Note: the PDK is modified. The flow below ran on IHP SG13G2 with a modified .lib file, in which the cells' delays, pin capacitances and power were randomly rescaled. The results are therefore not those of the original IHP SG13G2. The other PDK files (.lef, .gds, wire RC) are unchanged.

<file path="src/rtl/bilinear_demosaicing_3x3_csr_pkg.sv">
// Register indices of the bilinear_demosaicing_3x3 CSR slave.
package bilinear_demosaicing_3x3_csr_pkg;
  localparam int unsigned EN_CR_IDX      = 0;
  localparam int unsigned PATTERN_CR_IDX = 1;
endpackage

</file>
<file path="src/rtl/demosaicing_cfg_sequencer_pkg.sv">
// Types, register aliases and address/data helpers for demosaicing_cfg_sequencer.
package demosaicing_cfg_sequencer_pkg;
  typedef enum logic [2:0] {
    ST_IDLE,
    ST_WAIT_SYNC,
    ST_WR,
    ST_B,
    ST_AR,
    ST_R,
    ST_DONE
  } state_t;

  localparam int unsigned EN_CR_IDX      = bilinear_demosaicing_3x3_csr_pkg::EN_CR_IDX;
  localparam int unsigned PATTERN_CR_IDX = bilinear_demosaicing_3x3_csr_pkg::PATTERN_CR_IDX;
  localparam logic [1:0]  OKAY           = 2'b00;

  // idx 0 selects EN_CR, idx 1 selects PATTERN_CR
  function automatic logic [31:0] cr_addr(input logic [31:0] base, input logic idx);
    int unsigned reg_idx;
    reg_idx = idx ? PATTERN_CR_IDX : EN_CR_IDX;
    return base + (32'(reg_idx) << 2);
  endfunction

  function automatic logic [31:0] cr_value(input logic idx, input logic en,
                                           input logic [1:0] pattern);
    return idx ? {30'd0, pattern} : {31'd0, en};
  endfunction
endpackage

</file>
<file path="src/rtl/axi4_lite_if.sv">
// 32-bit AXI4-Lite bundle with master and slave views.
interface axi4_lite_if;
  logic        awvalid;
  logic        awready;
  logic [31:0] awaddr;
  logic [2:0]  awprot;
  logic        wvalid;
  logic        wready;
  logic [31:0] wdata;
  logic [3:0]  wstrb;
  logic        bvalid;
  logic        bready;
  logic [1:0]  bresp;
  logic        arvalid;
  logic        arready;
  logic [31:0] araddr;
  logic [2:0]  arprot;
  logic        rvalid;
  logic        rready;
  logic [31:0] rdata;
  logic [1:0]  rresp;

  modport master (
    output awvalid, awaddr, awprot, wvalid, wdata, wstrb, bready,
           arvalid, araddr, arprot, rready,
    input  awready, wready, bvalid, bresp, arready, rvalid, rdata, rresp
  );

  modport slave (
    input  awvalid, awaddr, awprot, wvalid, wdata, wstrb, bready,
           arvalid, araddr, arprot, rready,
    output awready, wready, bvalid, bresp, arready, rvalid, rdata, rresp
  );
endinterface

</file>
<file path="src/rtl/demosaicing_cfg_sequencer.sv">
// Writes enable and Bayer pattern to the demosaicing CSR slave at a frame
// boundary, reads both back, and reports mismatch, bus error or timeout.
module demosaicing_cfg_sequencer
  import demosaicing_cfg_sequencer_pkg::*;
#(
  parameter logic [31:0] BASE_ADDR      = 32'h0000_0000,
  parameter bit          SYNC_TO_FRAME  = 1'b1,
  parameter int unsigned TIMEOUT_CYCLES = 1024
) (
  input  logic       clk_i,
  input  logic       rst_i,
  input  logic       cfg_req_i,
  input  logic       cfg_en_i,
  input  logic [1:0] cfg_pattern_i,
  input  logic       frame_sync_i,
  output logic       cfg_busy_o,
  output logic       cfg_done_o,
  output logic       cfg_err_o,
  axi4_lite_if.master csr_o
);
  localparam int unsigned      CNT_W    = $clog2(TIMEOUT_CYCLES + 1);
  localparam logic [CNT_W-1:0] CNT_LAST = CNT_W'(TIMEOUT_CYCLES - 1);

  state_t            state_q, state_d;
  logic              idx_q, idx_d;
  logic              en_q, en_d;
  logic [1:0]        pat_q, pat_d;
  logic              err_q, err_d;
  logic [CNT_W-1:0]  cnt_q, cnt_d;
  logic              aw_done_q, aw_done_d, w_done_q, w_done_d;
  logic              awvalid_q, awvalid_d, wvalid_q, wvalid_d, bready_q, bready_d;
  logic              arvalid_q, arvalid_d, rready_q, rready_d;
  logic [31:0]       awaddr_q, awaddr_d, wdata_q, wdata_d, araddr_q, araddr_d;
  logic              aw_hs, w_hs, timeout, start_wr, start_ar, in_phase;

  assign aw_hs    = awvalid_q & csr_o.awready;
  assign w_hs     = wvalid_q & csr_o.wready;
  assign timeout  = (cnt_q == CNT_LAST);
  assign in_phase = (state_q == ST_WR) || (state_q == ST_B) ||
                    (state_q == ST_AR) || (state_q == ST_R);

  always_comb begin
    state_d   = state_q;
    idx_d     = idx_q;
    en_d      = en_q;
    pat_d     = pat_q;
    err_d     = err_q;
    aw_done_d = aw_done_q;
    w_done_d  = w_done_q;
    awvalid_d = awvalid_q;
    wvalid_d  = wvalid_q;
    bready_d  = bready_q;
    arvalid_d = arvalid_q;
    rready_d  = rready_q;
    awaddr_d  = awaddr_q;
    wdata_d   = wdata_q;
    araddr_d  = araddr_q;
    start_wr  = 1'b0;
    start_ar  = 1'b0;

    unique case (state_q)
      ST_IDLE: begin
        if (cfg_req_i) begin
          en_d  = cfg_en_i;
          pat_d = cfg_pattern_i;
          err_d = 1'b0;
          idx_d = 1'b0;
          if (SYNC_TO_FRAME) state_d = ST_WAIT_SYNC;
          else               start_wr = 1'b1;
        end
      end
      ST_WAIT_SYNC: begin
        if (frame_sync_i) start_wr = 1'b1;
      end
      ST_WR: begin
        // aw and w complete independently; remember each until both are in
        if (aw_hs) begin
          awvalid_d = 1'b0;
          aw_done_d = 1'b1;
        end
        if (w_hs) begin
          wvalid_d = 1'b0;
          w_done_d = 1'b1;
        end
        if ((aw_done_q || aw_hs) && (w_done_q || w_hs)) begin
          state_d  = ST_B;
          bready_d = 1'b1;
        end else if (timeout) begin
          awvalid_d = 1'b0;
          wvalid_d  = 1'b0;
          err_d     = 1'b1;
          state_d   = ST_DONE;
        end
      end
      ST_B: begin
        if (csr_o.bvalid) begin
          bready_d = 1'b0;
          if (csr_o.bresp != OKAY) err_d = 1'b1;
          if (!idx_q) begin
            idx_d    = 1'b1;
            start_wr = 1'b1;
          end else begin
            idx_d    = 1'b0;
            start_ar = 1'b1;
          end
        end else if (timeout) begin
          bready_d = 1'b0;
          err_d    = 1'b1;
          state_d  = ST_DONE;
        end
      end
      ST_AR: begin
        if (csr_o.arready) begin
          arvalid_d = 1'b0;
          rready_d  = 1'b1;
          state_d   = ST_R;
        end else if (timeout) begin
          arvalid_d = 1'b0;
          err_d     = 1'b1;
          state_d   = ST_DONE;
        end
      end
      ST_R: begin
        if (csr_o.rvalid) begin
          rready_d = 1'b0;
          if ((csr_o.rresp != OKAY) || (csr_o.rdata != cr_value(idx_q, en_q, pat_q)))
            err_d = 1'b1;
          if (!idx_q) begin
            idx_d    = 1'b1;
            start_ar = 1'b1;
          end else begin
            state_d = ST_DONE;
          end
        end else if (timeout) begin
          rready_d = 1'b0;
          err_d    = 1'b1;
          state_d  = ST_DONE;
        end
      end
      ST_DONE: state_d = ST_IDLE;
      default: state_d = ST_IDLE;
    endcase

    // address/data are loaded from the next idx so the valids rise registered
    if (start_wr) begin
      state_d   = ST_WR;
      awvalid_d = 1'b1;
      wvalid_d  = 1'b1;
      aw_done_d = 1'b0;
      w_done_d  = 1'b0;
      awaddr_d  = cr_addr(BASE_ADDR, idx_d);
      wdata_d   = cr_value(idx_d, en_d, pat_d);
    end
    if (start_ar) begin
      state_d   = ST_AR;
      arvalid_d = 1'b1;
      araddr_d  = cr_addr(BASE_ADDR, idx_d);
    end

    if ((state_d != state_q) || !in_phase) cnt_d = '0;
    else                                   cnt_d = cnt_q + 1'b1;
  end

  always_ff @(posedge clk_i or posedge rst_i) begin
    if (rst_i) begin
      state_q   <= ST_IDLE;
      idx_q     <= 1'b0;
      en_q      <= 1'b0;
      pat_q     <= '0;
      err_q     <= 1'b0;
      cnt_q     <= '0;
      aw_done_q <= 1'b0;
      w_done_q  <= 1'b0;
      awvalid_q <= 1'b0;
      wvalid_q  <= 1'b0;
      bready_q  <= 1'b0;
      arvalid_q <= 1'b0;
      rready_q  <= 1'b0;
      awaddr_q  <= '0;
      wdata_q   <= '0;
      araddr_q  <= '0;
    end else begin
      state_q   <= state_d;
      idx_q     <= idx_d;
      en_q      <= en_d;
      pat_q     <= pat_d;
      err_q     <= err_d;
      cnt_q     <= cnt_d;
      aw_done_q <= aw_done_d;
      w_done_q  <= w_done_d;
      awvalid_q <= awvalid_d;
      wvalid_q  <= wvalid_d;
      bready_q  <= bready_d;
      arvalid_q <= arvalid_d;
      rready_q  <= rready_d;
      awaddr_q  <= awaddr_d;
      wdata_q   <= wdata_d;
      araddr_q  <= araddr_d;
    end
  end

  assign cfg_busy_o    = (state_q != ST_IDLE);
  assign cfg_done_o    = (state_q == ST_DONE);
  assign cfg_err_o     = err_q;

  assign csr_o.awvalid = awvalid_q;
  assign csr_o.awaddr  = awaddr_q;
  assign csr_o.awprot  = 3'b000;
  assign csr_o.wvalid  = wvalid_q;
  assign csr_o.wdata   = wdata_q;
  assign csr_o.wstrb   = 4'hF;
  assign csr_o.bready  = bready_q;
  assign csr_o.arvalid = arvalid_q;
  assign csr_o.araddr  = araddr_q;
  assign csr_o.arprot  = 3'b000;
  assign csr_o.rready  = rready_q;
endmodule

</file>
<file path="src/flat_wrapper.sv">
// flat-port wrapper written by rule: the top's interface ports become plain ports
module demosaicing_cfg_sequencer_flat import demosaicing_cfg_sequencer_pkg::*;
#(
  parameter logic [31:0] BASE_ADDR      = 32'h0000_0000,
  parameter bit          SYNC_TO_FRAME  = 1'b1,
  parameter int unsigned TIMEOUT_CYCLES = 1024
)
  (clk_i, rst_i, cfg_req_i, cfg_en_i, cfg_pattern_i, frame_sync_i, cfg_busy_o, cfg_done_o, cfg_err_o, csr_o_awvalid, csr_o_awaddr, csr_o_awprot, csr_o_wvalid, csr_o_wdata, csr_o_wstrb, csr_o_bready, csr_o_arvalid, csr_o_araddr, csr_o_arprot, csr_o_rready, csr_o_awready, csr_o_wready, csr_o_bvalid, csr_o_bresp, csr_o_arready, csr_o_rvalid, csr_o_rdata, csr_o_rresp);
  axi4_lite_if csr_o_i ();
  input  logic clk_i;
  input  logic rst_i;
  input  logic cfg_req_i;
  input  logic cfg_en_i;
  input  logic [1:0] cfg_pattern_i;
  input  logic frame_sync_i;
  output logic cfg_busy_o;
  output logic cfg_done_o;
  output logic cfg_err_o;
  output wire logic [$bits(csr_o_i.awvalid)-1:0] csr_o_awvalid;
  output wire logic [$bits(csr_o_i.awaddr)-1:0] csr_o_awaddr;
  output wire logic [$bits(csr_o_i.awprot)-1:0] csr_o_awprot;
  output wire logic [$bits(csr_o_i.wvalid)-1:0] csr_o_wvalid;
  output wire logic [$bits(csr_o_i.wdata)-1:0] csr_o_wdata;
  output wire logic [$bits(csr_o_i.wstrb)-1:0] csr_o_wstrb;
  output wire logic [$bits(csr_o_i.bready)-1:0] csr_o_bready;
  output wire logic [$bits(csr_o_i.arvalid)-1:0] csr_o_arvalid;
  output wire logic [$bits(csr_o_i.araddr)-1:0] csr_o_araddr;
  output wire logic [$bits(csr_o_i.arprot)-1:0] csr_o_arprot;
  output wire logic [$bits(csr_o_i.rready)-1:0] csr_o_rready;
  input wire logic [$bits(csr_o_i.awready)-1:0] csr_o_awready;
  input wire logic [$bits(csr_o_i.wready)-1:0] csr_o_wready;
  input wire logic [$bits(csr_o_i.bvalid)-1:0] csr_o_bvalid;
  input wire logic [$bits(csr_o_i.bresp)-1:0] csr_o_bresp;
  input wire logic [$bits(csr_o_i.arready)-1:0] csr_o_arready;
  input wire logic [$bits(csr_o_i.rvalid)-1:0] csr_o_rvalid;
  input wire logic [$bits(csr_o_i.rdata)-1:0] csr_o_rdata;
  input wire logic [$bits(csr_o_i.rresp)-1:0] csr_o_rresp;
  assign csr_o_awvalid = csr_o_i.awvalid;
  assign csr_o_awaddr = csr_o_i.awaddr;
  assign csr_o_awprot = csr_o_i.awprot;
  assign csr_o_wvalid = csr_o_i.wvalid;
  assign csr_o_wdata = csr_o_i.wdata;
  assign csr_o_wstrb = csr_o_i.wstrb;
  assign csr_o_bready = csr_o_i.bready;
  assign csr_o_arvalid = csr_o_i.arvalid;
  assign csr_o_araddr = csr_o_i.araddr;
  assign csr_o_arprot = csr_o_i.arprot;
  assign csr_o_rready = csr_o_i.rready;
  assign csr_o_i.awready = csr_o_awready;
  assign csr_o_i.wready = csr_o_wready;
  assign csr_o_i.bvalid = csr_o_bvalid;
  assign csr_o_i.bresp = csr_o_bresp;
  assign csr_o_i.arready = csr_o_arready;
  assign csr_o_i.rvalid = csr_o_rvalid;
  assign csr_o_i.rdata = csr_o_rdata;
  assign csr_o_i.rresp = csr_o_rresp;
  demosaicing_cfg_sequencer #(.BASE_ADDR(BASE_ADDR), .SYNC_TO_FRAME(SYNC_TO_FRAME), .TIMEOUT_CYCLES(TIMEOUT_CYCLES)) u_core (.clk_i(clk_i), .rst_i(rst_i), .cfg_req_i(cfg_req_i), .cfg_en_i(cfg_en_i), .cfg_pattern_i(cfg_pattern_i), .frame_sync_i(frame_sync_i), .cfg_busy_o(cfg_busy_o), .cfg_done_o(cfg_done_o), .cfg_err_o(cfg_err_o), .csr_o(csr_o_i));
endmodule
</file>
<file path="config.mk">
export PLATFORM = ihp-sg13g2
export DESIGN_NAME = demosaicing_cfg_sequencer_flat
export DESIGN_NICKNAME = d
export VERILOG_FILES = /design/src/rtl/bilinear_demosaicing_3x3_csr_pkg.sv /design/src/rtl/demosaicing_cfg_sequencer_pkg.sv /design/src/rtl/axi4_lite_if.sv /design/src/rtl/demosaicing_cfg_sequencer.sv /design/src/flat_wrapper.sv
export SDC_FILE = /design/constraint.sdc
export NUM_CORES = 1
export LEC_CHECK = 0
export BUFFER_PORTS_ARGS = -buffer_cell sg13g2_buf_2
export CORE_UTILIZATION = 45
export DETAILED_ROUTE_END_ITERATION = 12
export LIB_FILES = /design/modified/sg13g2_stdcell_typ_1p20V_25C.lib
export PLACE_DENSITY = 0.82
export SYNTH_ARGS = -nofsm -noshare
export SYNTH_HDL_FRONTEND = slang
export SYNTH_SLANG_ARGS = --single-unit
</file>
<file path="constraint.sdc">
create_clock -name clk_i -period 1.25 [get_ports clk_i]
set_input_delay 0.0625 -clock clk_i [delete_from_list [all_inputs] [get_ports clk_i]]
set_output_delay 0.0625 -clock clk_i [all_outputs]
set_load 0.01 [all_outputs]
</file>
<file path="ihp-sg13g2_excerpts/config.mk">
# From ihp-sg13g2/config.mk (excerpt)
# A value set with ?= is a default, which the design's own settings replace.
export DONT_USE_CELLS += \
sg13g2_lgcp_1 \
sg13g2_sighold \
sg13g2_slgcp_1 \
sg13g2_dfrbp_2
export IO_PLACER_V ?= Metal2
export IO_PLACER_H ?= Metal3
export CORE_MARGIN ?= 17.5
export PLACE_DENSITY ?= 0.65
export MIN_ROUTING_LAYER    ?= Metal2
export MAX_ROUTING_LAYER    ?= Metal5
</file>
<file path="ihp-sg13g2_excerpts/tech.lef">
# From ihp-sg13g2/lef/sg13g2_tech.lef (excerpt)
LAYER Metal1
  TYPE ROUTING ;
  DIRECTION HORIZONTAL ;
  PITCH 0.42 ;
  WIDTH 0.16 ;
END Metal1
LAYER Metal2
  TYPE ROUTING ;
  DIRECTION VERTICAL ;
  PITCH 0.48 ;
  WIDTH 0.20 ;
END Metal2
LAYER Metal3
  TYPE ROUTING ;
  DIRECTION HORIZONTAL ;
  PITCH 0.42 ;
  WIDTH 0.20 ;
END Metal3
LAYER Metal4
  TYPE ROUTING ;
  DIRECTION VERTICAL ;
  PITCH 0.48 ;
  WIDTH 0.20 ;
END Metal4
LAYER Metal5
  TYPE ROUTING ;
  DIRECTION HORIZONTAL ;
  PITCH 0.42 ;
  WIDTH 0.20 ;
END Metal5
# From ihp-sg13g2/lef/sg13g2_stdcell.lef (excerpt)
SITE CoreSite
  CLASS CORE ;
  SIZE 0.48 BY 3.78 ;
END CoreSite
</file>
<file path="ihp-sg13g2_excerpts/setRC.tcl">
# From ihp-sg13g2/setRC.tcl (excerpt)
# Resistance in kohm and capacitance in pF, per um of wire. Final timing uses extracted values instead.
set_layer_rc -layer Metal2 -resistance 2.53519E-03 -capacitance 1.69121E-04
set_layer_rc -layer Metal3 -resistance 1.54329E-03 -capacitance 1.82832E-04
set_layer_rc -layer Metal4 -resistance 6.31424E-04 -capacitance 1.66454E-04
set_layer_rc -layer Metal5 -resistance 6.84051E-04 -capacitance 8.57431E-05
set_wire_rc -signal -resistance 2.07259E-03 -capacitance 1.73072E-04
set_wire_rc -clock -resistance 2.48603E-03 -capacitance 1.44812E-04
</file>
<file path="ihp-sg13g2_excerpts/modified/cells.lib">
/* modified .lib (not the original values) */
/* An excerpt, not the whole library; the values are the modified ones that the flow read. It holds,
   for a selection of cell families, the type with the most instances after synthesis (run 1). Some
   cells of the worst setup path after synthesis (run 1) are included. Some of that path's arcs have
   their delay table, with only the index points near the path's slews and loads. Of an arc's
   conditions, only those that set its delay on the path are kept. The other tables are samples, cut
   to their first index points. Other cells, attributes and tables are omitted. */
/* /design/modified/sg13g2_stdcell_typ_1p20V_25C.lib (modified) */
library (sg13g2_stdcell_typ_1p20V_25C) {
  delay_model : table_lookup;
  capacitive_load_unit (1,pf);
  leakage_power_unit : "1pW";
  time_unit : "1ns";
  voltage_unit : "1V";
  nom_voltage : 1.2;
  power_lut_template (POWER_7x7ds1) {
    variable_1 : input_transition_time;
    variable_2 : total_output_net_capacitance;
  }
  lu_table_template (TIMING_DELAY_7x7ds1) {
    variable_1 : input_net_transition;
    variable_2 : total_output_net_capacitance;
  }
  power_lut_template (passive_POWER_7x1ds1) {
    variable_1 : input_transition_time;
  }
  cell (sg13g2_a21oi_1) {
    area : 9.072;
    cell_leakage_power : 139.662;
    pin (Y) {
      direction : "output";
      function : "!((A1*A2)+B1)";
      max_capacitance : 0.3;
    }
    pin (A1) {
      direction : "input";
      capacitance : 0.00301392;
      rise_capacitance : 0.00298592;
      fall_capacitance : 0.00304192;
    }
    pin (A2) {
      direction : "input";
      capacitance : 0.00304949;
      rise_capacitance : 0.00309582;
      fall_capacitance : 0.00300316;
    }
    pin (B1) {
      direction : "input";
      capacitance : 0.00287829;
      rise_capacitance : 0.0029488;
      fall_capacitance : 0.00280779;
    }
  }
  cell (sg13g2_a221oi_1) {
    area : 14.5152;
    pin (Y) {
      direction : "output";
      function : "!((A1*A2)+(B1*B2)+C1)";
      max_capacitance : 0.3;
      timing () {
        related_pin : "B2";
        timing_sense : negative_unate;
        timing_type : combinational;
        when : "(A1 * !A2 * B1 * !C1)";
        cell_rise (TIMING_DELAY_7x7ds1) {
          index_1 ("0.0186, 0.0966");
          index_2 ("0.001, 0.0234, 0.039");
          values ( \
            "0.0794286, 0.227106, 0.328673", \
            "0.100838, 0.249817, 0.35163" \
          );
        }
      }
    }
    pin (A1) {
      direction : "input";
      capacitance : 0.00296655;
      rise_capacitance : 0.00294125;
      fall_capacitance : 0.00299185;
    }
    pin (A2) {
      direction : "input";
      capacitance : 0.00300247;
      rise_capacitance : 0.00305076;
      fall_capacitance : 0.00295419;
    }
    pin (B1) {
      direction : "input";
      capacitance : 0.00292453;
      rise_capacitance : 0.00291621;
      fall_capacitance : 0.00293285;
    }
    pin (B2) {
      direction : "input";
      capacitance : 0.00302059;
      rise_capacitance : 0.00308525;
      fall_capacitance : 0.00295594;
    }
    pin (C1) {
      direction : "input";
      capacitance : 0.0028559;
      rise_capacitance : 0.00293337;
      fall_capacitance : 0.00277843;
    }
  }
  cell (sg13g2_and2_1) {
    area : 9.072;
    cell_leakage_power : 145.867;
    pin (X) {
      direction : "output";
      function : "(A*B)";
      max_capacitance : 0.3;
      timing () {
        related_pin : "A";
        timing_sense : positive_unate;
        timing_type : combinational;
        cell_rise (TIMING_DELAY_7x7ds1) {
          index_1 ("0.0186, 0.0966");
          index_2 ("0.001, 0.0234");
          values ( \
            "0.0424304, 0.0864525", \
            "0.0630318, 0.107677" \
          );
        }
      }
    }
    pin (A) {
      direction : "input";
      capacitance : 0.00256799;
      rise_capacitance : 0.00256981;
      fall_capacitance : 0.00256615;
    }
    pin (B) {
      direction : "input";
      capacitance : 0.00256148;
      rise_capacitance : 0.00261539;
      fall_capacitance : 0.00250757;
    }
  }
  cell (sg13g2_buf_1) {
    area : 7.2576;
    cell_leakage_power : 81.6346;
    pin (X) {
      direction : "output";
      function : "A";
      max_capacitance : 0.3;
      internal_power () {
        related_pin : "A";
        rise_power (POWER_7x7ds1) {
          index_1 ("0.0186, 0.0966");
          index_2 ("0.001, 0.0234, 0.039");
          values ( \
            "0.00725731, 0.00777801, 0.00776464", \
            "0.00691267, 0.00733947, 0.00743701" \
          );
        }
      }
    }
    pin (A) {
      direction : "input";
      capacitance : 0.00287451;
      rise_capacitance : 0.00291177;
      fall_capacitance : 0.00283724;
    }
  }
  cell (sg13g2_buf_4) {
    area : 14.5152;
    pin (X) {
      direction : "output";
      function : "A";
      max_capacitance : 1.2;
      timing () {
        related_pin : "A";
        timing_sense : positive_unate;
        timing_type : combinational;
        cell_rise (TIMING_DELAY_7x7ds1) {
          index_1 ("0.0966, 0.174");
          index_2 ("0.001, 0.0936");
          values ( \
            "0.0686628, 0.115506", \
            "0.0866621, 0.135014" \
          );
        }
      }
    }
    pin (A) {
      direction : "input";
      capacitance : 0.00470173;
      rise_capacitance : 0.00490118;
      fall_capacitance : 0.00450229;
    }
  }
  cell (sg13g2_dfrbpq_1) {
    area : 48.9888;
    cell_leakage_power : 592.199;
    pin (Q) {
      direction : "output";
      function : "IQ";
      max_capacitance : 0.3;
      timing () {
        related_pin : "CLK";
        timing_sense : non_unate;
        timing_type : rising_edge;
        cell_rise (TIMING_DELAY_7x7ds1) {
          index_1 ("0.0186, 0.0966, 0.174");
          index_2 ("0.0234, 0.039");
          values ( \
            "0.190538, 0.22779", \
            "0.223344, 0.260695", \
            "0.245315, 0.282657" \
          );
        }
      }
    }
    pin (CLK) {
      direction : "input";
      capacitance : 0.0034898;
      rise_capacitance : 0.00374138;
      fall_capacitance : 0.00319628;
      internal_power () {
        rise_power (passive_POWER_7x1ds1) {
          index_1 ("0.0186, 0.0966, 0.174");
          values ( \
            "0.0220936, 0.021321, 0.0213738" \
          );
        }
      }
    }
    pin (D) {
      direction : "input";
      capacitance : 0.00178872;
      rise_capacitance : 0.00177601;
      fall_capacitance : 0.00180145;
    }
    pin (RESET_B) {
      direction : "input";
      capacitance : 0.00640919;
      rise_capacitance : 0.0064217;
      fall_capacitance : 0.00639876;
    }
    ff (IQ,IQN) {
      clear : "RESET_B'";
      clocked_on : "CLK";
      next_state : "D";
    }
  }
  cell (sg13g2_inv_1) {
    area : 5.4432;
    cell_leakage_power : 73.7137;
    pin (Y) {
      direction : "output";
      function : "!(A)";
      max_capacitance : 0.3;
      timing () {
        related_pin : "A";
        timing_sense : negative_unate;
        timing_type : combinational;
        cell_rise (TIMING_DELAY_7x7ds1) {
          index_1 ("0.0186, 0.0966");
          index_2 ("0.001, 0.0234, 0.039");
          values ( \
            "0.0135727, 0.056032, 0.0845704", \
            "0.02629, 0.0840701, 0.113746" \
          );
        }
      }
    }
    pin (A) {
      direction : "input";
      capacitance : 0.00395708;
      rise_capacitance : 0.0040285;
      fall_capacitance : 0.00388568;
    }
  }
  cell (sg13g2_mux2_1) {
    area : 18.144;
    cell_leakage_power : 162.584;
    pin (X) {
      direction : "output";
      function : "(!S*A0)+(S*A1)";
      max_capacitance : 0.3;
      timing () {
        related_pin : "A0";
        timing_sense : positive_unate;
        timing_type : combinational;
        cell_rise (TIMING_DELAY_7x7ds1) {
          index_1 ("0.0186, 0.0966, 0.174");
          index_2 ("0.001, 0.0234");
          values ( \
            "0.0466575, 0.0883638", \
            "0.0676308, 0.109534", \
            "0.081903, 0.124333" \
          );
        }
      }
    }
    pin (A0) {
      direction : "input";
      capacitance : 0.00394838;
      rise_capacitance : 0.00400867;
      fall_capacitance : 0.00388807;
    }
    pin (A1) {
      direction : "input";
      capacitance : 0.00409615;
      rise_capacitance : 0.0041562;
      fall_capacitance : 0.00403609;
    }
    pin (S) {
      direction : "input";
      capacitance : 0.00717144;
      rise_capacitance : 0.00723716;
      fall_capacitance : 0.00710572;
    }
  }
  cell (sg13g2_nand2_1) {
    area : 7.2576;
    cell_leakage_power : 51.1847;
    pin (Y) {
      direction : "output";
      function : "!(A*B)";
      max_capacitance : 0.3;
    }
    pin (A) {
      direction : "input";
      capacitance : 0.00389601;
      rise_capacitance : 0.00395231;
      fall_capacitance : 0.0038397;
    }
    pin (B) {
      direction : "input";
      capacitance : 0.00402046;
      rise_capacitance : 0.00417964;
      fall_capacitance : 0.00386127;
    }
  }
  cell (sg13g2_nand4_1) {
    area : 10.8864;
    pin (Y) {
      direction : "output";
      function : "!(A*B*C*D)";
      max_capacitance : 0.3;
      timing () {
        related_pin : "A";
        timing_sense : negative_unate;
        timing_type : combinational;
        cell_fall (TIMING_DELAY_7x7ds1) {
          index_1 ("0.0186, 0.0966");
          index_2 ("0.0234, 0.039, 0.0648");
          values ( \
            "0.186606, 0.283385, 0.443177", \
            "0.212906, 0.310047, 0.470225" \
          );
        }
      }
    }
    pin (A) {
      direction : "input";
      capacitance : 0.00387589;
      rise_capacitance : 0.00391833;
      fall_capacitance : 0.00383343;
    }
    pin (B) {
      direction : "input";
      capacitance : 0.00406396;
      rise_capacitance : 0.00419442;
      fall_capacitance : 0.00393348;
    }
    pin (C) {
      direction : "input";
      capacitance : 0.00408924;
      rise_capacitance : 0.00423687;
      fall_capacitance : 0.00394162;
    }
    pin (D) {
      direction : "input";
      capacitance : 0.00404911;
      rise_capacitance : 0.00421371;
      fall_capacitance : 0.00388452;
    }
  }
  cell (sg13g2_nor4_1) {
    area : 10.8864;
    cell_leakage_power : 85.7951;
    pin (Y) {
      direction : "output";
      function : "!(A+B+C+D)";
      max_capacitance : 0.3;
      timing () {
        related_pin : "B";
        timing_sense : negative_unate;
        timing_type : combinational;
        cell_fall (TIMING_DELAY_7x7ds1) {
          index_1 ("0.0186, 0.0966, 0.174");
          index_2 ("0.001, 0.0234");
          values ( \
            "0.0184294, 0.0508273", \
            "0.0383462, 0.0797703", \
            "0.0502628, 0.102312" \
          );
        }
      }
      internal_power () {
        related_pin : "D";
        rise_power (POWER_7x7ds1) {
          index_1 ("0.0186, 0.0966, 0.174");
          index_2 ("0.001, 0.0234, 0.039");
          values ( \
            "0.00658114, 0.0071416, 0.00712021", \
            "0.00627251, 0.0067193, 0.0067753", \
            "0.00645672, 0.00659387, 0.00665601" \
          );
        }
      }
    }
    pin (A) {
      direction : "input";
      capacitance : 0.00418145;
      rise_capacitance : 0.00413336;
      fall_capacitance : 0.00422953;
    }
    pin (B) {
      direction : "input";
      capacitance : 0.0042042;
      rise_capacitance : 0.00419142;
      fall_capacitance : 0.00421697;
    }
    pin (C) {
      direction : "input";
      capacitance : 0.00416126;
      rise_capacitance : 0.00418064;
      fall_capacitance : 0.00414187;
    }
    pin (D) {
      direction : "input";
      capacitance : 0.00396563;
      rise_capacitance : 0.00409424;
      fall_capacitance : 0.00383702;
    }
  }
  cell (sg13g2_o21ai_1) {
    area : 9.072;
    cell_leakage_power : 87.3816;
    pin (Y) {
      direction : "output";
      function : "!((A1+A2)*B1)";
      max_capacitance : 0.3;
      timing () {
        related_pin : "A1";
        timing_sense : negative_unate;
        timing_type : combinational;
        cell_rise (TIMING_DELAY_7x7ds1) {
          index_1 ("0.0186, 0.0966, 0.174");
          index_2 ("0.001, 0.0234, 0.039");
          values ( \
            "0.0441154, 0.147594, 0.218449", \
            "0.0629299, 0.168981, 0.240024", \
            "0.0751634, 0.187285, 0.258587" \
          );
        }
      }
    }
    pin (A1) {
      direction : "input";
      capacitance : 0.0034727;
      rise_capacitance : 0.00356811;
      fall_capacitance : 0.00337729;
    }
    pin (A2) {
      direction : "input";
      capacitance : 0.00344082;
      rise_capacitance : 0.00363337;
      fall_capacitance : 0.00324827;
    }
    pin (B1) {
      direction : "input";
      capacitance : 0.00330592;
      rise_capacitance : 0.00339861;
      fall_capacitance : 0.00321323;
    }
  }
  cell (sg13g2_or4_1) {
    area : 14.5152;
    cell_leakage_power : 114.18;
    pin (X) {
      direction : "output";
      function : "(A+B+C+D)";
      max_capacitance : 0.3;
      timing () {
        related_pin : "B";
        timing_sense : positive_unate;
        timing_type : combinational;
        cell_fall (TIMING_DELAY_7x7ds1) {
          index_1 ("0.174, 0.3294, 0.6408");
          index_2 ("0.001, 0.0234");
          values ( \
            "0.209444, 0.290128", \
            "0.237716, 0.321109", \
            "0.278067, 0.366827" \
          );
        }
      }
    }
    pin (A) {
      direction : "input";
      capacitance : 0.00377826;
      rise_capacitance : 0.00379749;
      fall_capacitance : 0.00375903;
    }
    pin (B) {
      direction : "input";
      capacitance : 0.00364584;
      rise_capacitance : 0.00369709;
      fall_capacitance : 0.00359461;
    }
    pin (C) {
      direction : "input";
      capacitance : 0.00359801;
      rise_capacitance : 0.00367244;
      fall_capacitance : 0.00352359;
    }
    pin (D) {
      direction : "input";
      capacitance : 0.00347814;
      rise_capacitance : 0.00363039;
      fall_capacitance : 0.00332589;
    }
  }
  cell (sg13g2_tiehi) {
    area : 7.2576;
    cell_leakage_power : 53.4208;
    pin (L_HI) {
      direction : "output";
      function : "1";
    }
  }
  cell (sg13g2_xnor2_1) {
    area : 14.5152;
    cell_leakage_power : 227.877;
    pin (Y) {
      direction : "output";
      function : "!(A^B)";
      max_capacitance : 0.3;
      timing () {
        related_pin : "A";
        timing_sense : non_unate;
        timing_type : combinational;
        cell_rise (TIMING_DELAY_7x7ds1) {
          index_1 ("0.0186, 0.0966");
          index_2 ("0.001, 0.0234");
          values ( \
            "0.0380773, 0.13049", \
            "0.0573565, 0.153008" \
          );
        }
      }
    }
    pin (A) {
      direction : "input";
      capacitance : 0.00843268;
      rise_capacitance : 0.00848247;
      fall_capacitance : 0.0083829;
    }
    pin (B) {
      direction : "input";
      capacitance : 0.00763247;
      rise_capacitance : 0.00766441;
      fall_capacitance : 0.00760052;
    }
  }
}
</file>
Results with the modified .lib:
* Yosys cells after proc, flatten, opt, wreduce, memory -nomap -nowiden
Index checks and enable logic that the tools add are counted.
** Cells by class
- Add/sub/neg operators :: 1
- Eq/ne operators :: 18
- Muxes and demuxes :: 65
- Bitwise operators :: 2
- Reduce and logical (&&, ||, !) cells :: 27
** Operator list (number)
- $mux W1 :: 44
- $ne A32 B32 Y1 :: 1
- $mux W3 :: 9
- $pmux W3 S6 :: 1
- $reduce_bool A2 Y1 :: 8
- $add A11 B1 Y11 const B :: 1
- $eq A11 B10 Y1 const B :: 1
- $mux W11 :: 1
- $ne A2 B2 Y1 const B :: 5
- $eq A3 B3 Y1 const B :: 3
- $mux W2 :: 4
- $pmux W1 S2 :: 4
- $logic_or A1 B1 Y1 :: 7
- $eq A3 B2 Y1 const B :: 2
- $ne A3 B2 Y1 const B :: 2
- $ne A3 B3 Y1 const B :: 2
- $reduce_and A2 Y1 :: 3
- $reduce_and A3 Y1 :: 2
- $reduce_and A6 Y1 :: 1
- $reduce_bool A3 Y1 :: 2
- $pmux W1 S5 :: 1
- $reduce_bool A5 Y1 :: 1
- $eq A3 B1 Y1 const B :: 1
- $logic_not A3 Y1 :: 1
- other kinds (5) :: 6
** Word-level totals
- Register bits :: 118
- Bits of input ports :: 48
- Output and inout port bits :: 114
- Logic and storage cells :: 129

* Longest topological paths before layout
Gate-level depths: netlist (run 1).
- Depth after elaboration :: 10
- Mapped depth :: 8
- Gate-level depth less buffers :: 6

* Worst setup path before layout (run 1)
No wires, ideal clock.
- Kind :: register to register
- Start point :: register u_core.cnt_q[0]
- End point :: register u_core.cnt_q[2]
- Library setup time :: 103 ps
- Arrival time :: 1012 ps
- Required time :: 1147 ps
- Slack :: 135 ps
- Cell stages (with the launch flop) :: 6
- Path buffers :: 1
- Cells stage by stage :: dfrbpq_1 > nand4_1 > or4_1 > a221oi_1 > buf_4 > nor4_1
** Between the ends
- Word-level cells in the longest chain between the ends :: 9
** RTL lines
- from (decl) :: line demosaicing_cfg_sequencer.sv:29 : logic [CNT_W-1:0] cnt_q, cnt_d;
- from (signal assigned) :: line demosaicing_cfg_sequencer.sv:188 : cnt_q <= cnt_d;
- $eq A11 B10 Y1 :: line demosaicing_cfg_sequencer.sv:38 : assign timeout = (cnt_q == CNT_LAST);
- $mux W3
- $mux W3, on equally long branches
- $pmux W3 S6 :: line demosaicing_cfg_sequencer.sv:61 : unique case (state_q)
- $mux W3 :: line demosaicing_cfg_sequencer.sv:145 : if (start_wr) begin
- $mux W3 :: line demosaicing_cfg_sequencer.sv:154 : if (start_ar) begin
- $ne A3 B3 Y1 :: line demosaicing_cfg_sequencer.sv:160 : if ((state_d != state_q) || !in_phase) cnt_d = '0;
- $logic_or A1 B1 Y1 :: line demosaicing_cfg_sequencer.sv:160
- $mux W11 * :: line demosaicing_cfg_sequencer.sv:160
- net u_core.cnt_d[2] :: line demosaicing_cfg_sequencer.sv:29
The timed path passes the listed nets; every way through them passes the cells marked *.
A chain may end at the register's enable or synchronous reset.

* Final worst setup path (run 1)
- Start point :: register u_core.cnt_q[0]
- End point :: register u_core.cnt_q[8]
The elaborated chain is that of the path after synthesis.

* Use of the excerpt's cells after synthesis (run 1)
** Instances and area
- buf_1 :: number 108, total area 783.8 µm²
- dfrbpq_1 :: number 30, total area 1469.7 µm²
- nor4_1 :: number 20, total area 217.7 µm²
- o21ai_1 :: number 20, total area 181.4 µm²
- a21oi_1 :: number 17, total area 154.2 µm²
- nand2_1 :: number 13, total area 94.3 µm²
- inv_1 :: number 10, total area 54.4 µm²
- xnor2_1 :: number 8, total area 116.1 µm²
- nand4_1 :: number 5, total area 54.4 µm²
- and2_1 :: number 5, total area 45.4 µm²
- mux2_1 :: number 4, total area 72.6 µm²
- a221oi_1 :: number 3, total area 43.5 µm²
- buf_4 :: number 1, total area 14.5 µm²
- or4_1 :: number 1, total area 14.5 µm²
- tiehi :: number 1, total area 7.3 µm²
- types not in the excerpt (17) :: number 67, total area 709.3 µm²
- all cells :: number 313, total area 4033.3 µm²

* Slew, load and delay along the worst setup path after synthesis (run 1)
No wires, ideal clock.
** Launch
- Kind :: register to register
- Launch clock arrival :: 0.0000 ns
** Arcs
- dfrbpq_1 :: pins CLK -> Q, edges rise -> rise, slew at the input 0.0000 ns, load 0.0244 pF, cell delay 0.1852 ns, output arrival 0.1852 ns
- nand4_1 :: pins A -> Y, edges rise -> fall, slew at the input 0.0922 ns, load 0.0318 pF, cell delay 0.2636 ns, output arrival 0.4487 ns
- or4_1 :: pins B -> X, edges fall -> fall, slew at the input 0.2931 ns, load 0.0168 pF, cell delay 0.2896 ns, output arrival 0.7383 ns
- a221oi_1 :: pins B2 -> Y, edges fall -> rise, slew at the input 0.0817 ns, load 0.0091 pF, cell delay 0.1505 ns, output arrival 0.8888 ns
- buf_4 :: pins A -> X, edges rise -> rise, slew at the input 0.1357 ns, load 0.0419 pF, cell delay 0.0988 ns, output arrival 0.9876 ns
- nor4_1 :: pins B -> Y, edges rise -> fall, slew at the input 0.0377 ns, load 0.0018 pF, cell delay 0.0245 ns, output arrival 1.0121 ns
** End of the path
- Arrival time :: 1.0121 ns
- Required time :: 1.1468 ns
- Slack :: 0.1347 ns

Results with the modified .lib:
==> results of run 1 <==
power by group through the flow:
stage               sequential, mW  clock (mW)  combinational [mW]
floorplan                     3.57           0                1.46
global placement              3.57           0                1.77
detailed placement            3.58           0                1.79
CTS                           3.56       0.623                1.80
global route                  3.58       0.662                2.00
finish                        3.56       0.610                1.82
logic make-up (layout without fill, tap and decap cells):
kind of cell | count (synthesis) | in the layout | share of synthesized area
buffers and inverters | 122 | 99 | 0.225
AOI/OAI and AO/OA | 52 | 52 | 0.130
muxes | 4 | 4 | 0.0180
DFF | 30 | 30 | 0.364
other | 2 | 102 | 0.00360
xor gates and xnor gates | 12 | 12 | 0.0432
and+or+nand+nor | 91 | 91 | 0.215
per-stage QoR:
stage	cell area, um2	setup WS [ns]	utilization	hold WS [ns]	power (mW)
after floorplan	4760	0.135	-	0.150	5.03
after global placement	4590	0.162	0.538	0.195	5.34
after detailed placement	4590	0.144	0.538	0.194	5.37
after CTS	4730	0.139	0.554	0.0547	5.99
after global routing	4730	0.0600	0.554	0.0476	6.25
final	4730	0.135	0.554	0.0590	5.99
path summary, 6_finish.rpt:
path / slack [ns] / start / end / depth (start not counted)
setup / recovery: 0.14 / u_core.cnt_q[0] / u_core.cnt_q[8] / 5
hold / removal: 0.06 / cfg_en_i / u_core.en_q / 2
setup reg to reg: 0.14 / u_core.cnt_q[0] / u_core.cnt_q[8] / 5
hold reg to reg: 0.23 / u_core.aw_done_q / u_core.aw_done_q / 2
max in group asynchronous: 0.80 / rst_i / u_core.csr_o.rready / 4
min in group asynchronous: 0.12 / rst_i / u_core.cnt_q[0] / 2
sequential cells by signal (all words and copies together), names as in the netlist:
register              flops
u_core.en_q               1
u_core.csr_o.wvalid       1
u_core.pat_q              2
u_core.w_done_q           1
u_core.csr_o.arvalid      1
u_core.csr_o.rready       1
u_core.csr_o.araddr       1
u_core.idx_q              1
u_core.aw_done_q          1
u_core.csr_o.awaddr       1
u_core.csr_o.bready       1
u_core.cnt_q             11
u_core.csr_o.wdata        2
u_core.cfg_err_o          1
u_core.state_q            3
u_core.csr_o.awvalid      1
worst max-delay path, cell delays in order (launching register included):
cell             delay [ns]
sg13g2_dfrbpq_1        0.20
sg13g2_nand4_1         0.18
sg13g2_or4_1           0.23
sg13g2_a221oi_1        0.20
sg13g2_buf_1           0.14
sg13g2_nor4_1          0.05
final cells by class:
class | count | area share
Timing Repair Buffer | 78 | 0.145
Clock buffer | 9 | 0.0276
Tie cell | 102 | 0.157
Clock inverter | 2 | 0.00230
Inverter | 10 | 0.0115
Sequential cell | 30 | 0.311
Multi-Input combinational cell | 159 | 0.347
metal layers:
metal / vias to the layer above / routed length (um) / GRT usage
Metal1: 1043 / - / -
Metal3: 35 / 4090 / 0.116
Metal4: 3 / 212 / 0
Metal2: 892 / 5040 / 0.190
Metal5: - / 32 / 0
cells in the final DEF (no fill, tap or decap), drive strengths merged, types with 2 or more instances in the layout:
cell	count
nor4	21
o21ai	20
tielo	98
nand3b	3
inv	12
and3	3
dfrbpq	30
xor2	4
nor3	8
tiehi	4
nand4	5
nand2b	8
nor2	15
a21oi	17
nand2	13
nand3	5
a221oi	3
mux2	4
buf	87
and2	5
nor2b	2
xnor2	8
a21o	8
a22oi	4
==> metrics.txt, run 1 <==
run status completed; chip width 130 um; global-route wire length before repair 14.1 mm; Storage cell area 1470 um2; endpoint class of the critical path register; clock network fraction of design power 0.102; Layout Nets 438; quantity of hold-fixing buffers added after cts 0; half-perimeter wire length after detailed placement 8.07 mm; per-cell routed wire length 24.1 um; maximum fanout along the worst path 8; total clock sinks 30; Yosys reg bits 30; core area 8530 um2; most frequent cells after synthesis 108 x sg13g2_buf_1, 30 x sg13g2_dfrbpq_1, 20 x sg13g2_nor4_1, 20 x sg13g2_o21ai_1, 17 x sg13g2_a21oi_1; buffer levels on the longest clock path 2; initial cell density of the core 0.473; overall die area 16800 um2; mean cell area of the mapped netlist 12.9 um2; PortBufs 59; total detailed-routing wirelength 9.38 mm; area taken by multi-input logic gates 1640 um2; antenna violations before repair 0; count of maximum capacitance violations 0; worst min-delay path category input port to register; Vias per Instance 5.06; DRC violations left 0; summed negative setup slack over all endpoints 0 ns; prevailing post-synth register cell sg13g2_dfrbpq_1; power density over cell area 1270 nW/um2; share of post-route cells with drive strength above 1 0.187; Resized Gates After CTS 0; Root Buffer Master sg13g2_buf_4; sort of element at the start of the critical path register; Worst-Margin Slew 0.213 ns; fill count 488; Gate power share 0.304; static leakage 235 nW; final weighted congestion of routability-driven global placement 0.595; final period utilization 0.892; final worst path period need 1.11 ns; well-tap cell count 0; Detail Route Antenna Nets 0; gate count of the mapped netlist 313; number of max-slew violations in the final report 0; Worst EP arrival 1.15 ns; number of max-fanout violations in the final report 0; pin count of the biggest net entering global routing 9; number of standard-cell rows in the floorplan 24; top cell type by total area after synthesis sg13g2_dfrbpq_1; final setup violation count 0; total standard cell area after synthesis 4030 um2; distinct cell type count of the synthesized netlist 32; worst vdd ir 16.1 mV; NetSw 1.44 mW; residual overflow from global routing 0; cell count after placement 379; share of synthesized area occupied by flip-flops and latches 0.364; Clock Pin Slew Worst Setup and Hold Paths 0.02 ns; switch share 0.240; sequential group share of total power 0.594; design internal power 4.55 mW; clk_skew 0.00477 ns; unrepaired setup endpoints after global routing false; top-count cell post-synth sg13g2_buf_1; latest clock arrival within the worst-skew pair 0.13 ns; Synth warnings 1; total via count in the routed design 1973; H-tree level count 3; most area-consuming cells after synthesis sg13g2_dfrbpq_1 36%, sg13g2_buf_1 19%, sg13g2_nor4_1 5.4%; CTS tree built; post-CTS setup buffer count 0; WS Path Type register to register; required time at the endpoint of the critical path 1.28 ns; number of DRC markers in iteration 0 129; TritonCTS Buffers 9; Slew headroom 0.915; relative area change from synthesis to final layout 17.3%; ANT cells 0; detailed-routing iteration count for the pre-antenna-repair pass 4; height of the die 130 um; Max Fclk 897 MHz; number of hold violations in the final report 0; Ports 162; fraction of post-synthesis cell area in the top cell type by area 0.364; number of global-route vias before repair 2112; fin cells 390; All-Layer GR Usage 0.0740
(Power assumes the default switching activity.)
==> run 2: changes to the inputs <==
--- a/config.mk
+++ b/config.mk
@@ -6,6 +6,7 @@
 export NUM_CORES = 1
 export LEC_CHECK = 0
 export BUFFER_PORTS_ARGS = -buffer_cell sg13g2_buf_2
+export CORE_MARGIN = 20
 export CORE_UTILIZATION = 45
 export DETAILED_ROUTE_END_ITERATION = 12
 export LIB_FILES = /design/modified/sg13g2_stdcell_typ_1p20V_25C.lib
Results with the modified .lib:
==> metrics.txt, run 2 (synthesis gave the netlist of run 1 again) <==
quantity of hold-fixing buffers added after cts 0 (unchanged); post-CTS setup buffer count 0 (unchanged); TritonCTS Buffers 9 (unchanged); overall die area 18100 um2 (+7.9%); power density over cell area 1270 nW/um2 (+0.36%); half-perimeter wire length after detailed placement 8.44 mm (+4.7%); Worst-Margin Slew 0.295 ns (+0.0819 ns); final weighted congestion of routability-driven global placement 0.611 (+2.6%); total via count in the routed design 1955 (-0.91%); share of post-route cells with drive strength above 1 0.181 (-0.00606); antenna violations before repair 0 (unchanged); height of the die 135 um (+3.9%); core area 8530 um2 (unchanged); summed negative setup slack over all endpoints 0 ns (unchanged); Slew headroom 0.882 (-0.0327); number of DRC markers in iteration 0 140 (+8.5%); DRC violations left 0 (unchanged); fin cells 392 (+0.51%); Largest stage delay, worst path 0.28 ns (+0.05 ns); final period utilization 0.924 (+0.0319); buffer levels on the longest clock path 2 (unchanged); total detailed-routing wirelength 9.86 mm (+5.1%); Ports 162 (unchanged); worst vdd ir 15.5 mV (-3.7%); startpoint of the worst-slack reg-to-reg timing path u_core.cnt_q[0]; number of global-route vias before repair 2110 (-0.095%); clk_skew 0.00274 ns (-0.00203 ns); H-tree level count 3 (unchanged); number of standard-cell rows in the floorplan 24 (unchanged); Layout Nets 440 (+0.46%); total clock sinks 30 (unchanged); Worst EP arrival 1.19 ns (+0.04 ns); CTS tree built; per-cell routed wire length 25.1 um (+4.5%); Worst Setup SP u_core.cnt_q[0]; worst min-delay path category input port to register; crit path cell chain nand4_1 > buf_1 > nor4_2 > a221oi_1 > a221oi_1 > buf_2 > nor4_1; initial cell density of the core 0.473 (unchanged); run status completed; static leakage 231 nW (-1.9%); dominant cell type by count on the critical path sg13g2_a221oi_1; unrepaired setup endpoints after global routing false; most common library cell in the layout ignoring fill and taps sg13g2_tielo; placed standard-cell area 4590 um2 (+0.12%); number of hold violations in the final report 0 (unchanged); maximum fanout along the worst path 5 (-3); fin util 0.555 (+0.000638); Detail Route Antenna Nets 0 (unchanged); max reg flops 11 (unchanged); endpoint class of the critical path register; largest reg by FF count u_core.cnt_q; number of max-slew violations in the final report 0 (unchanged); Root Buffer Master sg13g2_buf_4; Hold Crit Start cfg_en_i; chip width 135 um (+3.9%); Vias per Instance 4.99 (-1.4%); post-route cell area 4740 um2 (+0.12%); final worst path period need 1.15 ns (+0.0399 ns); Worst path slowest cell sg13g2_a221oi_1; relative area change from synthesis to final layout 17.4%; pin count of the biggest net entering global routing 9 (unchanged); Resized Gates After CTS 0 (unchanged); sort of element at the start of the critical path register; global-route wire length before repair 14.3 mm (+1.9%); All-Layer GR Usage 0.0753 (+0.00127); length of routed Metal4 wiring 221 um (+4.2%); final setup violation count 0 (unchanged); count of maximum capacitance violations 0 (unchanged); WS Path Type register to register; Routed Metal3 length 4.42 mm (+8.1%); fill count 508 (+4.1%); Max Fclk 866 MHz (-3.5%); detailed-routing iteration count for the pre-antenna-repair pass 4 (unchanged); Metal2 wire length 5.21 mm (+3.4%); residual overflow from global routing 0 (unchanged); well-tap cell count 0 (unchanged); required time at the endpoint of the critical path 1.28 ns (about the same); largest registers u_core.cnt_q: 11 flops, u_core.state_q: 3 flops; Clock Pin Slew Worst Setup and Hold Paths 0.02 ns (about the same); cell count after placement 381 (+0.53%); final-layout worst hold slack 0.0563 ns (-0.00275 ns); highest-count cells in the layout ignoring fill and taps 98 x sg13g2_tielo, 60 x sg13g2_buf_2, 30 x sg13g2_dfrbpq_1; latest clock arrival within the worst-skew pair 0.13 ns (about the same); ANT cells 0 (unchanged); PortBufs 59 (unchanged); number of max-fanout violations in the final report 0 (unchanged)
==> run 2: cell count changes in the layout (fill, tap and decap cells not counted), sizes merged <==
cell,before,now
buf,87,89
==> run 2: path summary, 6_finish.rpt <==
kind | endpoint | slack (ns) | depth (start not counted)
min | u_core.en_q | 0.06 | 2
min reg2reg | u_core.w_done_q | 0.23 | 2
max reg2reg | u_core.cnt_q[3] | 0.1 | 7
min in group asynchronous | u_core.cnt_q[4] | 0.20 | 2
max | u_core.cnt_q[3] | 0.1 | 7
max in group asynchronous | u_core.csr_o.bready | 0.74 | 4
==> run 2: layout make-up <==
type | count | area [um2] | area share
multi-input cells | 159 | 1640 | 0.346
clock inverters | 2 | 10.9 | 0.00230
repair buffers | 80 | 689 | 0.146
inverters | 10 | 54.4 | 0.0115
clock buffers | 9 | 131 | 0.0276
flip-flops and latches | 30 | 1470 | 0.310
tie cells | 102 | 740 | 0.156
==> run 2: power breakdown <==
part	switching (mW)	internal, mW
Clock	0.270	0.341
Sequential	0.180	3.41
Combinational	1.03	0.791
Total	1.48	4.54
==> run 2: worst max-delay path, delay by kind of cell, from the launching register on <==
family          cells  cell delay (ns)
flops               1             0.21
buf+inv             2             0.21
compound gates      2             0.37
simple gates        3             0.27
==> run 2: metrics by stage <==
stage / setup WS (ns) / total power [mW]
global route: 0.0354 / 6.25
CTS: 0.105 / 6.01
detailed placement: 0.110 / 5.38
global placement: 0.175 / 5.34
finish: 0.0952 / 6.02
floorplan: 0.135 / 5.03
==> run 2: per-layer routing <==
| metal | track usage | share of wire |
|---|---|---|
| Metal5 | 0 | 0 |
| Metal4 | 0.000264 | 0.022 |
| Metal2 | 0.193 | 0.53 |
| Metal3 | 0.117 | 0.45 |
==> run 3: changes to the inputs <==
==> constraint.sdc (replaced) <==
create_clock -name clk_i -period 1.33 [get_ports clk_i]
set_input_delay 0.0665 -clock clk_i [delete_from_list [all_inputs] [get_ports clk_i]]
set_output_delay 0.0665 -clock clk_i [all_outputs]
set_load 0.01 [all_outputs]
Results with the modified .lib:
==> metrics.txt, run 3 (synthesis gave the netlist of run 1 again) <==
worst path bufs/invs 1 (-1); number of hold violations in the final report 0 (unchanged); Slew headroom 0.903 (+0.0205); Clock Pin Slew Worst Setup and Hold Paths 0.03 ns (about the same); total clock sinks 30 (unchanged); TritonCTS Buffers 9 (unchanged); area taken by multi-input logic gates 1640 um2 (unchanged); CTS tree built; quantity of hold-fixing buffers added after cts 0 (unchanged); Routed Metal3 length 4.47 mm (+1.1%); endpoint class of the critical path register; Storage cell area 1470 um2 (unchanged); detailed-routing iteration count for the pre-antenna-repair pass 4 (unchanged); most common library cell in the layout ignoring fill and taps sg13g2_tielo; Root Buffer Master sg13g2_buf_4; number of standard-cell rows in the floorplan 24 (unchanged); startpoint of the worst-slack reg-to-reg timing path u_core.cnt_q[0]; initial cell density of the core 0.473 (unchanged); clk_skew 0.00363 ns (+0.000891 ns); Largest stage delay, worst path 0.23 ns (-0.05 ns); Ports 162 (unchanged); relative area change from synthesis to final layout 16.5%; pin count of the biggest net entering global routing 9 (unchanged); Worst EP arrival 1.24 ns (+0.05 ns); per-cell routed wire length 25.4 um (+1.1%); WS Path Type register to register; latest clock arrival within the worst-skew pair 0.13 ns (about the same); final-layout worst hold slack 0.0653 ns (+0.00903 ns); crit path cell chain nand4_1 > nor4_2 > a221oi_1 > a221oi_1 > buf_2 > nor4_1; H-tree level count 3 (unchanged); cells on worst reg2reg path 6 (-1); half-perimeter wire length after detailed placement 8.55 mm (+1.3%); worst reg2reg endpoint u_core.cnt_q[1]; static leakage 235 nW (+2.0%); Min-Delay Path Depth 2 (unchanged); max reg flops 11 (unchanged); destination of the worst hold path u_core.en_q; core area 8530 um2 (unchanged); DRC violations left 0 (unchanged); well-tap cell count 0 (unchanged); antenna violations before repair 0 (unchanged); unrepaired setup endpoints after global routing false; dominant cell type by count on the critical path sg13g2_a221oi_1; Metal2 wire length 5.15 mm (-1.1%); family with the most delay on the worst path simple AND/OR/NAND/NOR gates; All-Layer GR Usage 0.0755 (+0.000228); final weighted congestion of routability-driven global placement 0.609 (-0.34%); Detail Route Antenna Nets 0 (unchanged); run status completed; PortBufs 59 (unchanged); fin cells 387 (-1.3%); worst vdd ir 15.8 mV (+1.4%); total via count in the routed design 1999 (+2.3%); overall die area 18100 um2 (unchanged); total detailed-routing wirelength 9.84 mm (-0.15%); chip width 135 um (unchanged); largest registers u_core.cnt_q: 11 flops, u_core.state_q: 3 flops; sort of element at the start of the critical path register; fill count 498 (-2.0%); residual overflow from global routing 0 (unchanged); highest-count cells in the layout ignoring fill and taps 98 x sg13g2_tielo, 60 x sg13g2_buf_2, 30 x sg13g2_dfrbpq_1, 20 x sg13g2_o21ai_1, 20 x sg13g2_nor4_1; count of maximum capacitance violations 0 (unchanged); Hold Crit Start cfg_en_i; number of max-fanout violations in the final report 0 (unchanged); maximum fanout along the worst path 8 (+3); worst min-delay path category input port to register; summed negative setup slack over all endpoints 0 ns (unchanged); final period utilization 0.911 (-0.0134); Layout Nets 435 (-1.1%); power density over cell area 1200 nW/um2 (-5.9%); number of global-route vias before repair 2203 (+4.4%); setup slack on the worst flop-to-flop path 0.12 ns (+0.02 ns); largest reg by FF count u_core.cnt_q; Worst path slowest cell sg13g2_a221oi_1; Resized Gates After CTS 0 (unchanged); ANT cells 0 (unchanged); final worst path period need 1.21 ns (+0.0561 ns); length of routed Metal4 wiring 217 um (-1.8%); number of max-slew violations in the final report 0 (unchanged); buffer levels on the longest clock path 2 (unchanged); number of DRC markers in iteration 0 165 (+18%); height of the die 135 um (unchanged); post-CTS setup buffer count 0 (unchanged); Max Fclk 826 MHz (-4.6%); share of post-route cells with drive strength above 1 0.183 (+0.00234); cell count after placement 376 (-1.3%); global-route wire length before repair 14.7 mm (+2.3%); Vias per Instance 5.17 (+3.6%); Worst-Margin Slew 0.243 ns (-0.0513 ns); required time at the endpoint of the critical path 1.36 ns (+0.08 ns); final setup violation count 0 (unchanged)
run 3: cell count changes in the layout (fill, tap and decap cells not counted):
cell          delta
sg13g2_buf_1     -5
run 3: how the worst max path moves through the flow:
stage	end	depth (start not counted)	slack, ns	from
5_1_grt	u_core.cnt_q[1]	6	0.05	u_core.cnt_q[0]
4_1_cts	u_core.cnt_q[1]	6	0.14	u_core.cnt_q[0]
6_report	u_core.cnt_q[1]	6	0.12	u_core.cnt_q[0]
3_3_place_gp	u_core.cnt_q[0]	5	0.22	u_core.cnt_q[0]
3_5_place_dp	u_core.cnt_q[1]	6	0.15	u_core.cnt_q[0]
2_1_floorplan	u_core.cnt_q[2]	5	0.21	u_core.cnt_q[0]
run 3: cell type report:
class,count,share of cell area
multi-input cells,159,0.349
flip-flops and latches,30,0.313
tie cells,102,0.158
repair buffers,75,0.139
clock buffers,9,0.0278
inverters,10,0.0116
clock inverters,2,0.00232
run 3: layer usage:
| layer | track usage | part of all wire |
|---|---|---|
| Metal5 | 0 | 0 |
| Metal4 | 0.000529 | 0.022 |
| Metal3 | 0.123 | 0.45 |
| Metal2 | 0.186 | 0.52 |
run 3: report_power, final:
| part | internal [mW] | switching, mW |
|---|---|---|
| Sequential | 3.21 | 0.171 |
| Clock | 0.321 | 0.256 |
| Combinational | 0.727 | 0.938 |
run 3: stage by stage:
step / total power [mW] / utilization / setup WS (ns) / instance area (um2)
2_1_floorplan: 4.73 / - / 0.215 / 4760
4_1_cts: 5.60 / 0.551 / 0.142 / 4700
3_3_place_gp: 4.99 / 0.534 / 0.218 / 4560
6_report: 5.62 / 0.551 / 0.119 / 4700
5_1_grt: 5.85 / 0.551 / 0.0477 / 4700
3_5_place_dp: 5.02 / 0.534 / 0.150 / 4560
